===== src/rtl/uart_tx.sv =====
// UART transmitter: accepts a byte over valid/ready and serialises it as 8N1/8N2,
// LSB first, with bit timing derived from the system clock.
module uart_tx #(
    parameter int CLKS_PER_BIT = 5208,
    parameter int STOP_BITS    = 1
) (
    input  logic       clk,
    input  logic       rst,
    input  logic [7:0] data_in,
    input  logic       data_valid,
    output logic       ready,
    output logic       tx,
    output logic       busy,
    output logic       done
);
    localparam int               CNT_W     = $clog2(CLKS_PER_BIT);
    localparam logic [CNT_W-1:0] CNT_MAX   = CNT_W'(CLKS_PER_BIT - 1);
    localparam logic [2:0]       STOP_LAST = 3'(STOP_BITS - 1);

    typedef enum logic [1:0] {IDLE, START, DATA, STOP} state_t;

    state_t           state, state_next;
    logic [CNT_W-1:0] clk_cnt, clk_cnt_next;
    logic [2:0]       bit_cnt, bit_cnt_next;
    logic [7:0]       shift, shift_next;
    logic             tx_next, done_next;
    logic             bit_end;

    // Handshake: a byte moves on a rising edge where ready && data_valid; data_valid while busy is dropped.
    assign ready   = (state == IDLE);
    assign busy    = ~ready;
    assign bit_end = (clk_cnt == CNT_MAX);

    always_ff @(posedge clk or negedge rst) begin
        if (!rst) begin
            state   <= IDLE;
            tx      <= 1'b1;
            done    <= 1'b0;
            clk_cnt <= '0;
            bit_cnt <= '0;
            shift   <= '0;
        end else begin
            state   <= state_next;
            tx      <= tx_next;
            done    <= done_next;
            clk_cnt <= clk_cnt_next;
            bit_cnt <= bit_cnt_next;
            shift   <= shift_next;
        end
    end

    always_comb begin
        state_next   = state;
        tx_next      = tx;
        done_next    = 1'b0;
        clk_cnt_next = clk_cnt;
        bit_cnt_next = bit_cnt;
        shift_next   = shift;
        case (state)
            IDLE: begin
                tx_next      = 1'b1;
                clk_cnt_next = '0;
                bit_cnt_next = '0;
                if (data_valid) begin
                    shift_next = data_in;
                    state_next = START;
                    tx_next    = 1'b0;
                end
            end
            START: begin
                if (bit_end) begin
                    state_next   = DATA;
                    clk_cnt_next = '0;
                    tx_next      = shift[0];
                end else begin
                    clk_cnt_next = clk_cnt + 1'b1;
                end
            end
            DATA: begin
                if (bit_end) begin
                    clk_cnt_next = '0;
                    shift_next   = {1'b0, shift[7:1]};
                    bit_cnt_next = bit_cnt + 3'd1;
                    // tx is registered, so it is loaded with the bit that becomes current next cycle
                    if (bit_cnt == 3'd7) begin
                        state_next = STOP;
                        tx_next    = 1'b1;
                    end else begin
                        tx_next = shift[1];
                    end
                end else begin
                    clk_cnt_next = clk_cnt + 1'b1;
                end
            end
            STOP: begin
                tx_next = 1'b1;
                if (bit_end) begin
                    clk_cnt_next = '0;
                    if (bit_cnt == STOP_LAST) begin
                        state_next   = IDLE;
                        bit_cnt_next = '0;
                        done_next    = 1'b1;
                    end else begin
                        bit_cnt_next = bit_cnt + 3'd1;
                    end
                end else begin
                    clk_cnt_next = clk_cnt + 1'b1;
                end
            end
            default: begin
                state_next = IDLE;
                tx_next    = 1'b1;
            end
        endcase
    end
endmodule


===== config.mk =====
export PLATFORM = asap7
export DESIGN_NAME = uart_tx
export DESIGN_NICKNAME = d
export VERILOG_FILES = /design/src/rtl/uart_tx.sv
export SDC_FILE = /design/constraint.sdc
export NUM_CORES = 1
export LEC_CHECK = 0
export CAP_MARGIN = 10
export CORE_MARGIN = 3
export CORE_UTILIZATION = 35
export CORNER = BC
export CTS_CLUSTER_DIAMETER = 40
export CTS_CLUSTER_SIZE = 28
export DETAILED_ROUTE_END_ITERATION = 10
export DONT_BUFFER_PORTS = 1
export GPL_TIMING_DRIVEN = 0
export SLEW_MARGIN = 40
export SYNTH_ARGS = -nofsm -noshare
export SYNTH_HDL_FRONTEND = slang
export SYNTH_SLANG_ARGS = --single-unit

===== constraint.sdc =====
# times in ps, capacitances in fF
create_clock -name clk -period 560 [get_ports clk]
set_input_delay 56 -clock clk [delete_from_list [all_inputs] [get_ports clk]]
set_output_delay 56 -clock clk [all_outputs]
set_load 5 [all_outputs]

==> flow_summary.toml, run 1 <==
[power_and_ir_drop]
powerDensity_nw_per_um2 = 7960
p_switching_mw = 0.0850
p_int_mw = 0.120
leakage_nw = 11.7
ir_drop_mv = 1.66
seqPwrFrac_pct = 46.6
clockPowerShare_pct = 14.1
sw_frac_of_total_pct = 41.4
combPwrFrac_pct = 39.3
p_total_mw = 0.205

[worst_setup_path]
r2r-start = "state[1]"
startpoint_type = "flip-flop"
arrival_ps = 204
worst_r2r_path_depth = 5
crit_fanout = 10
rr_endpoint = "clk_cnt[3]"
cp-end-kind = "primary output"
path_class = "flip-flop to primary output"
crit_required_ps = 504
worst-r2r-setup-slack_ps = 323

[grt]
grt_pass1_vias = 1410
grt_pass1_wl_microns = 682
grt_usage_pct = 2.62
overflow = 0
grt_max_degree = 29

[logic_synthesis]
synthArstFlopShare_pct = 100
synthDominantCellAreaShare_pct = 46.8
synth.distinct_cells = 27
synth_xor_area_share_pct = 5.01
syn_avg_cell_area_sq_um = 0.149
synthSimpleGateAreaFrac_pct = 26.1
ys_seq_area_share_pct = 46.8
synth_area_leaders = "DFFASRHQNx1 47%, OAI21x1 5.7%, AND3x1 5.4%"
synth_top_area_cell = "DFFASRHQNx1"
synth_comb_area_leader = "simple AND/OR/NAND/NOR gates"
synth_fa_ha_area_share_pct = 0
syn_inst = 152
syn_area_sq_um = 22.7
synth_flop_cell = "DFFASRHQNx1"
yosysWarnings = 1
synth-compound-area-share_pct = 17.7
synth-seq-cells = 28

[clock_tree]
clock_latency_ps = 38
hold_buffers = 1
clockBufferDepth = 2
htree_levels = 1
numCtsBuffers = 3
clk_pin_slew_worst_paths_ps = 33
cts_setup_buffers = 0
cts_resized = 0
clockRootBuffer = "BUFx2"
cts_tree = "built"
cts.sinks = 28

[cells_and_area]
layout_common_cells = "28 x DFFASRHQNx1, 28 x TIEHIx1, 14 x NAND2x1, 14 x AND3x1, 12 x INVx1"
design_area_sq_um = 25.8
drive_gt1_share_pct = 19.1
layout.nets = 196
area_growth_pct = 13.7
fin_util_pct = 42.7
n_antenna_cell = 0

[sta]
rsz0062_at_grt = "false"
period_minus_slack_ps = 260
setup_violations = 0
fin_setup_tns_ps = 0
fin_skew_ps = 4.95
hold_viol = 0
relSlewSlack_pct = 68.4
slew_viol_final = 0
whs_ps = 17.8
fin_crit_sh_pct = 46.4
worst_slew_pin_slew_ps = 101
max_freq_mhz = 3840

[detailed_routing]
avgViaCountPerCell = 6.16
wirelength_microns = 409
wl_per_cell_microns = 1.71
firstDrtPassIters = 2
drt_iter0_drc = 56
antenna_left = 0
via_count = 1473
drcViolationCount = 0

[floorplanning]
die_h_microns = 14.1
die_area_sq_um = 197
rows = 28
coreArea_sq_um = 60.4
initial_core_util_pct = 37.6
pin_count = 15
die_w_microns = 14.1

[place]
hpwl_microns = 312
place_area_sq_um = 25.5
gp_congestion = 0.533
io_buffers = 0

[min_path]
whs_path_depth = 1
holdPathEnd = "shift[7]"
hold_start = "data_valid"
worstHoldPathType = "input port to flip-flop"

[status]
status = "completed"

[run]
maxCapViolCount = 0
how the worst max path moves through the flow:
stage / slack (ps) / from / end
3_3_place_gp: 324 / state[1] / state[0]
3_5_place_dp: 324 / state[1] / state[0]
5_1_grt: 289 / state[1] / ready
2_1_floorplan: 341 / clk_cnt[0] / clk_cnt[12]
4_1_cts: 295 / state[1] / ready
6_report: 300 / state[1] / ready
Yosys cell counts (2+ instances only):
| cell | instances |
|---|---|
| DFFASRHQNx1 | 28 |
| NAND2x1 | 14 |
| OR3x1 | 7 |
| AOI21x1 | 8 |
| NOR2x1 | 6 |
| XNOR2x2 | 3 |
| AO32x1 | 2 |
| OA21x2 | 8 |
| OR2x2 | 2 |
| OAI21x1 | 11 |
| BUFx2 | 4 |
| AO21x1 | 7 |
| AND2x2 | 8 |
| INVx1 | 12 |
| OR5x1 | 2 |
| AND4x1 | 4 |
| AND3x1 | 14 |
| XOR2x2 | 3 |
power by group through the flow:
stage                     clock (mW)  sequential [mW]  combinational, mW
after floorplan                    0           0.0964             0.0724
after global placement             0           0.0976             0.0795
after detailed placement           0           0.0979             0.0800
after CTS                     0.0301           0.0958             0.0820
after global routing          0.0315           0.0966             0.0858
final                         0.0289           0.0957             0.0808
cell families (layout without fill, tap and decap cells):
family / count (synthesis) / after routing
AND/OR/NAND/NOR: 62 / 62
buffers and inverters: 17 / 21
XOR/XNOR: 7 / 7
other: 1 / 28
AO/OA/AOI/OAI: 37 / 37
flip-flops: 28 / 28
routing by layer:
layer	vias to the layer above	routed length [microns]	GRT usage [%]
M7	-	0	0
M6	0	0	0
M5	0	15	0.753
M4	13	37	1.20
M3	78	203	5.05
M2	824	152	5.75
M1	558	-	-
through the flow:
step                      instances  setup WS, ps
after floorplan                 179           341
after global placement          235           324
after detailed placement        235           324
after CTS                       239           295
after global routing            239           289
final                           239           300
layout make-up:
| cell class | instances | area [sq um] |
|---|---|---|
| tie cells | 28 | 1.22 |
| repair buffers | 1 | 0.0729 |
| clock buffers | 3 | 0.219 |
| well taps | 56 | 1.63 |
| plain buffers | 5 | 0.437 |
| inverters | 12 | 0.525 |
| flip-flops and latches | 28 | 10.6 |
| multi-input cells | 106 | 11.1 |
| fillers | 299 | 34.6 |
critical path: stages, from the launching register on:
cell and delay (ps):
DFFASRHQNx1 47, BUFx2 26, NAND2x1 46, INVx1 43
flip-flops by register name (all words and copies together), names as in the netlist:
signal   cells
clk_cnt     13
shift        8
bit_cnt      3
state        2
done         1
tx           1
Power figures use the tool's default switching activity.
==> run 2, diff against run 1 <==
Clock period 560 ps to 260 ps, I/O delays scaled along.
==> flow_summary.toml, run 2 (synthesized netlist as in run 1, its figures left out) <==
[sta]
fin_crit_sh_pct = 91.3
fin_setup_tns_ps = 0
whs_ps = 3.95
hold_viol = 0
rsz0062_at_grt = "false"
period_minus_slack_ps = 237
max_freq_mhz = 4210
fin_skew_ps = 5.52
worst_slew_pin_slew_ps = 95.8
setup_violations = 0
slew_viol_final = 0
relSlewSlack_pct = 70.1

[cells_and_area]
design_area_sq_um = 26.6
drive_gt1_share_pct = 23.7
layout_common_cells = "28 x DFFASRHQNx1, 28 x TIEHIx1, 19 x BUFx2, 14 x NAND2x1, 14 x AND3x1"
area_growth_pct = 17.2
n_antenna_cell = 0
top_regs = "clk_cnt (13), shift (8), bit_cnt (3)"
fillers = 305
layout.nets = 207
largest_register_ffs = 13
fin_util_pct = 44.0
top_register = "clk_cnt"
multi_input_area_sq_um = 11.1
regArea_sq_um = 10.6

[grt]
overflow = 0
grt_pass1_vias = 1475
grt_usage_pct = 2.66
grt_max_degree = 29
grt_pass1_wl_microns = 695

[clock_tree]
numCtsBuffers = 3
clockRootBuffer = "BUFx2"
clock_latency_ps = 39
hold_buffers = 12
clk_pin_slew_worst_paths_ps = 34
htree_levels = 1
cts_resized = 0
cts_tree = "built"
cts_setup_buffers = 0
clockBufferDepth = 2
cts.sinks = 28

[power_and_ir_drop]
powerDensity_nw_per_um2 = 16900
p_total_mw = 0.450
ir_drop_mv = 3.58
leakage_nw = 12.2

[worst_setup_path]
startpoint_type = "flip-flop"
r2r-start = "state[1]"
arrival_ps = 262
crit_fanout = 10
crit_buf_inv = 2
critPathLaunch = "state[1]"
critPathTopFamily = "simple AND/OR/NAND/NOR gates"
crit_required_ps = 284
critical_path.cell_chain = "BUFx2, NAND2x1, INVx1, NOR2x1, AND3x1"
path_class = "flip-flop to flip-flop"
cp-end-kind = "flip-flop"
max_stage_delay_ps = 47
slowest_stage = "DFFASRHQNx1"

[status]
status = "completed"

[place]
hpwl_microns = 312
io_buffers = 0
place_area_sq_um = 25.5
gp_congestion = 0.533

[run]
maxCapViolCount = 0

[detailed_routing]
wirelength_microns = 416
avgViaCountPerCell = 6.16
firstDrtPassIters = 3
drt_iter0_drc = 60
via_count = 1541
drcViolationCount = 0
antenna_left = 0
wl_per_cell_microns = 1.66

[floorplanning]
initial_core_util_pct = 37.6
pin_count = 15
die_h_microns = 14.1
coreArea_sq_um = 60.4
die_area_sq_um = 197
die_w_microns = 14.1
rows = 28

[min_path]
hold_start = "data_valid"
worstHoldPathType = "input port to flip-flop"
[run 2: changes by cell type in the layout (fill, tap and decap cells not counted)]
cell,delta
BUFx2,+11
[run 2: area by class of cell]
type                    count  share of cell area, %
plain buffers               5                   1.64
multi-input cells         106                   41.6
repair buffers             12                   3.29
clock buffers               3                  0.822
well taps                  56                   6.14
inverters                  12                   1.97
tie cells                  28                   4.60
flip-flops and latches     28                   39.9
[run 2: path summary, 6_finish.rpt]
path / to / slack (ps) / cells after the start
worst max-delay path: clk_cnt[3] / 23 / 5
worst min-delay path: state[0] / 4 / 2
worst max register to register: clk_cnt[3] / 23 / 5
worst min register to register: shift[0] / 41 / 1
max in group asynchronous: tx / 203 / 2
min in group asynchronous: shift[2] / 7 / 2
[run 2: through the flow]
step	std cells	setup slack, ps
2_1_floorplan	179	41.0
3_3_place_gp	235	24.0
3_5_place_dp	235	23.6
4_1_cts	250	18.8
5_1_grt	250	11.5
6_report	250	22.5
[run 2: layer usage]
metal	track usage (%)	vias up	wire, microns
M1	-	580	-
M2	6.01	878	164
M3	5.06	70	204
M4	1.02	13	29
M5	0.834	0	17
M6	0	0	0
M7	0	-	0
[run 2: worst register-to-register path, stage delays in order (launching register included)]
cell and delay, ps:
DFFASRHQNx1 47, BUFx2 27, NAND2x1 47, INVx1 44
NOR2x1 34, AND3x1 24
[run 2: report_power, final]
part           leakage, nW  switching [mW]  internal (mW)
Combinational         9.01           0.107         0.0741
Clock                0.130          0.0462         0.0159
Sequential            3.02          0.0323          0.174
Total                 12.2           0.185          0.264
==> run 3, diff against run 2 <==
Settings changed: ABC_AREA from default to 1.
Clock period 260 ps to 250 ps, I/O delays scaled along.
==> flow_summary.toml, run 3 <==
[status]
status = "completed"

[place]
io_buffers = 0
dp_slack_ps = 69.0
gp_congestion = 0.532
hpwl_microns = 360

[detailed_routing]
firstDrtPassIters = 2
via_count = 1682
wirelength_microns = 463
drcViolationCount = 0
avgViaCountPerCell = 5.55
wl_per_cell_microns = 1.53
antenna_left = 0
drt_iter0_drc = 20

[worst_setup_path]
startpoint_type = "flip-flop"
crit_buf_inv = 3
critPathTopFamily = "buffers and inverters"
crit_cells = 4
slowest_stage = "DFFASRHQNx1"
worst_r2r_path_depth = 6
crit_fanout = 10
critical_path.cell_chain = "BUFx4f, AND2x4, INVx1, BUFx3"
crit_required_ps = 225
arrival_ps = 178
max_stage_delay_ps = 46
cp-end-kind = "primary output"
path_class = "flip-flop to primary output"

[logic_synthesis]
yosysWarnings = 1
synth.distinct_cells = 24
synth_top_area_cell = "DFFASRHQNx1"
synthArstFlopShare_pct = 100
syn_inst = 200
ys_seq_area_share_pct = 39.7
ys_top_cells_by_count = "28 x DFFASRHQNx1, 27 x OAI21x1, 26 x INVx1"
synth-seq-cells = 28
synthDominantCellAreaShare_pct = 39.7
synth_flop_cell = "DFFASRHQNx1"
synth.most_common_cell = "DFFASRHQNx1"
synth_area_leaders = "DFFASRHQNx1 40%, OAI21x1 12%, NOR2x1 8.2%"
syn_area_sq_um = 26.8
syn_avg_cell_area_sq_um = 0.134

[sta]
setup_violations = 0
worst_slew_pin_slew_ps = 94.4
relSlewSlack_pct = 70.5
fin_setup_tns_ps = 0
fin_skew_ps = 3.61
slew_viol_final = 0
hold_viol = 0
period_minus_slack_ps = 203
rsz0062_at_grt = "false"
setup_ws_ps = 47.4
max_freq_mhz = 4940
fin_crit_sh_pct = 81.0

[clock_tree]
clockBufferDepth = 2
cts.sinks = 28
htree_levels = 1
cts_tree = "built"
clockRootBuffer = "BUFx2"
clock_latency_ps = 39
numCtsBuffers = 3
clk_pin_slew_worst_paths_ps = 34
cts_resized = 0

[grt]
overflow = 0
grt_usage_pct = 2.69
grt_pass1_wl_microns = 762
grt_max_degree = 29
grt_pass1_vias = 1614

[power_and_ir_drop]
leakage_nw = 13.3
ir_drop_mv = 6.57
powerDensity_nw_per_um2 = 24100

[floorplanning]
pin_count = 15
initial_core_util_pct = 36.8
die_w_microns = 14.7
coreArea_sq_um = 72.8
rows = 31
die_h_microns = 14.7
die_area_sq_um = 217

[cells_and_area]
largest_register_ffs = 13
layout_common_cells = "28 x DFFASRHQNx1, 28 x TIEHIx1, 27 x OAI21x1, 26 x INVx1, 25 x NOR2x1"
n_antenna_cell = 0
fillers = 394
drive_gt1_share_pct = 16.6
multi_input_area_sq_um = 14.2
regArea_sq_um = 10.6
top_regs = "clk_cnt (13), shift (8), bit_cnt (3)"
layout.nets = 254
top_register = "clk_cnt"
area_growth_pct = 15.0

[min_path]
worstHoldPathType = "input port to flip-flop"
whs_path_depth = 4

[run]
maxCapViolCount = 0
## run 3: changes by cell type in the layout (fill, tap and decap cells not counted), moves of 3 or more
cell	change
NOR2x1	+19
OAI21x1	+16
INVx1	+14
NAND2x1	+10
OA21x2	-7
NAND3x1	+6
OR3x1	-6
AO21x1	+5
NOR2x2	+5
AND2x2	-4
AND4x1	-4
NAND2x2	+4
BUFx2	-3
XNOR2x2	-3
## run 3: final timing paths
path | startpoint | endpoint | slack (ps)
worst max register to register | clk_cnt[0] | shift[7] | 62
worst max-delay path | state[1] | busy | 47
worst min register to register | bit_cnt[2] | bit_cnt[2] | 39
max in group asynchronous | rst | tx | 202
worst min-delay path | data_in[5] | shift[5] | 7
min in group asynchronous | rst | clk_cnt[0] | 7
## run 3: worst min-delay path, cell delays in order
cell and delay [ps]:
BUFx2 11, NOR2x1 7, AO21x1 11, OAI21x1 7
## run 3: power by group
part	internal (mW)	switching, mW	leakage [nW]	total, mW
Combinational	0.150	0.299	10.2	0.449
Sequential	0.192	0.0332	2.98	0.226
Clock	0.0166	0.0509	0.130	0.0675
## run 3: layer usage
metal / vias to the layer above / track usage [%] / routed length, microns
M1: 689 / - / -
M2: 945 / 5.93 / 195
M3: 36 / 4.94 / 210
M4: 12 / 0.698 / 26
M5: 0 / 1.57 / 31
M6: 0 / 0 / 0
M7: - / 0 / 0
## run 3: kinds of logic (layout without fill, tap and decap cells)
logic type	Yosys count	after routing	share of synthesized area, %
simple gates	85	85	32.2
compound gates	50	50	20.4
buf+inv	35	49	6.98
flops	28	28	39.7
other cells	1	28	0.163
xor+xnor	1	1	0.599
## run 3: cell type report
cell class	count	area share (%)
well taps	62	5.88
tie cells	28	3.98
repair buffers	11	2.61
inverters	30	4.55
flip-flops and latches	28	34.5
clock buffers	3	0.711
multi-input cells	136	46.3
plain buffers	5	1.52
## run 3: repair_timing
action                    4_1_cts  5_1_grt
hold endpoints to repair       36        0
hold buffers                   11        0
setup buffers                   0        0
## run 3: per-stage QoR
step	util [%]	cell area (sq um)	hold WS (ps)	cells	total power [mW]
floorplan	-	27.9	-0.792	227	0.636
global placement	40.9	29.7	9.48	289	0.673
detailed placement	40.9	29.7	9.43	289	0.675
CTS	42.3	30.8	5.51	303	0.749
global route	42.3	30.8	5.42	303	0.777
finish	42.3	30.8	6.76	303	0.742
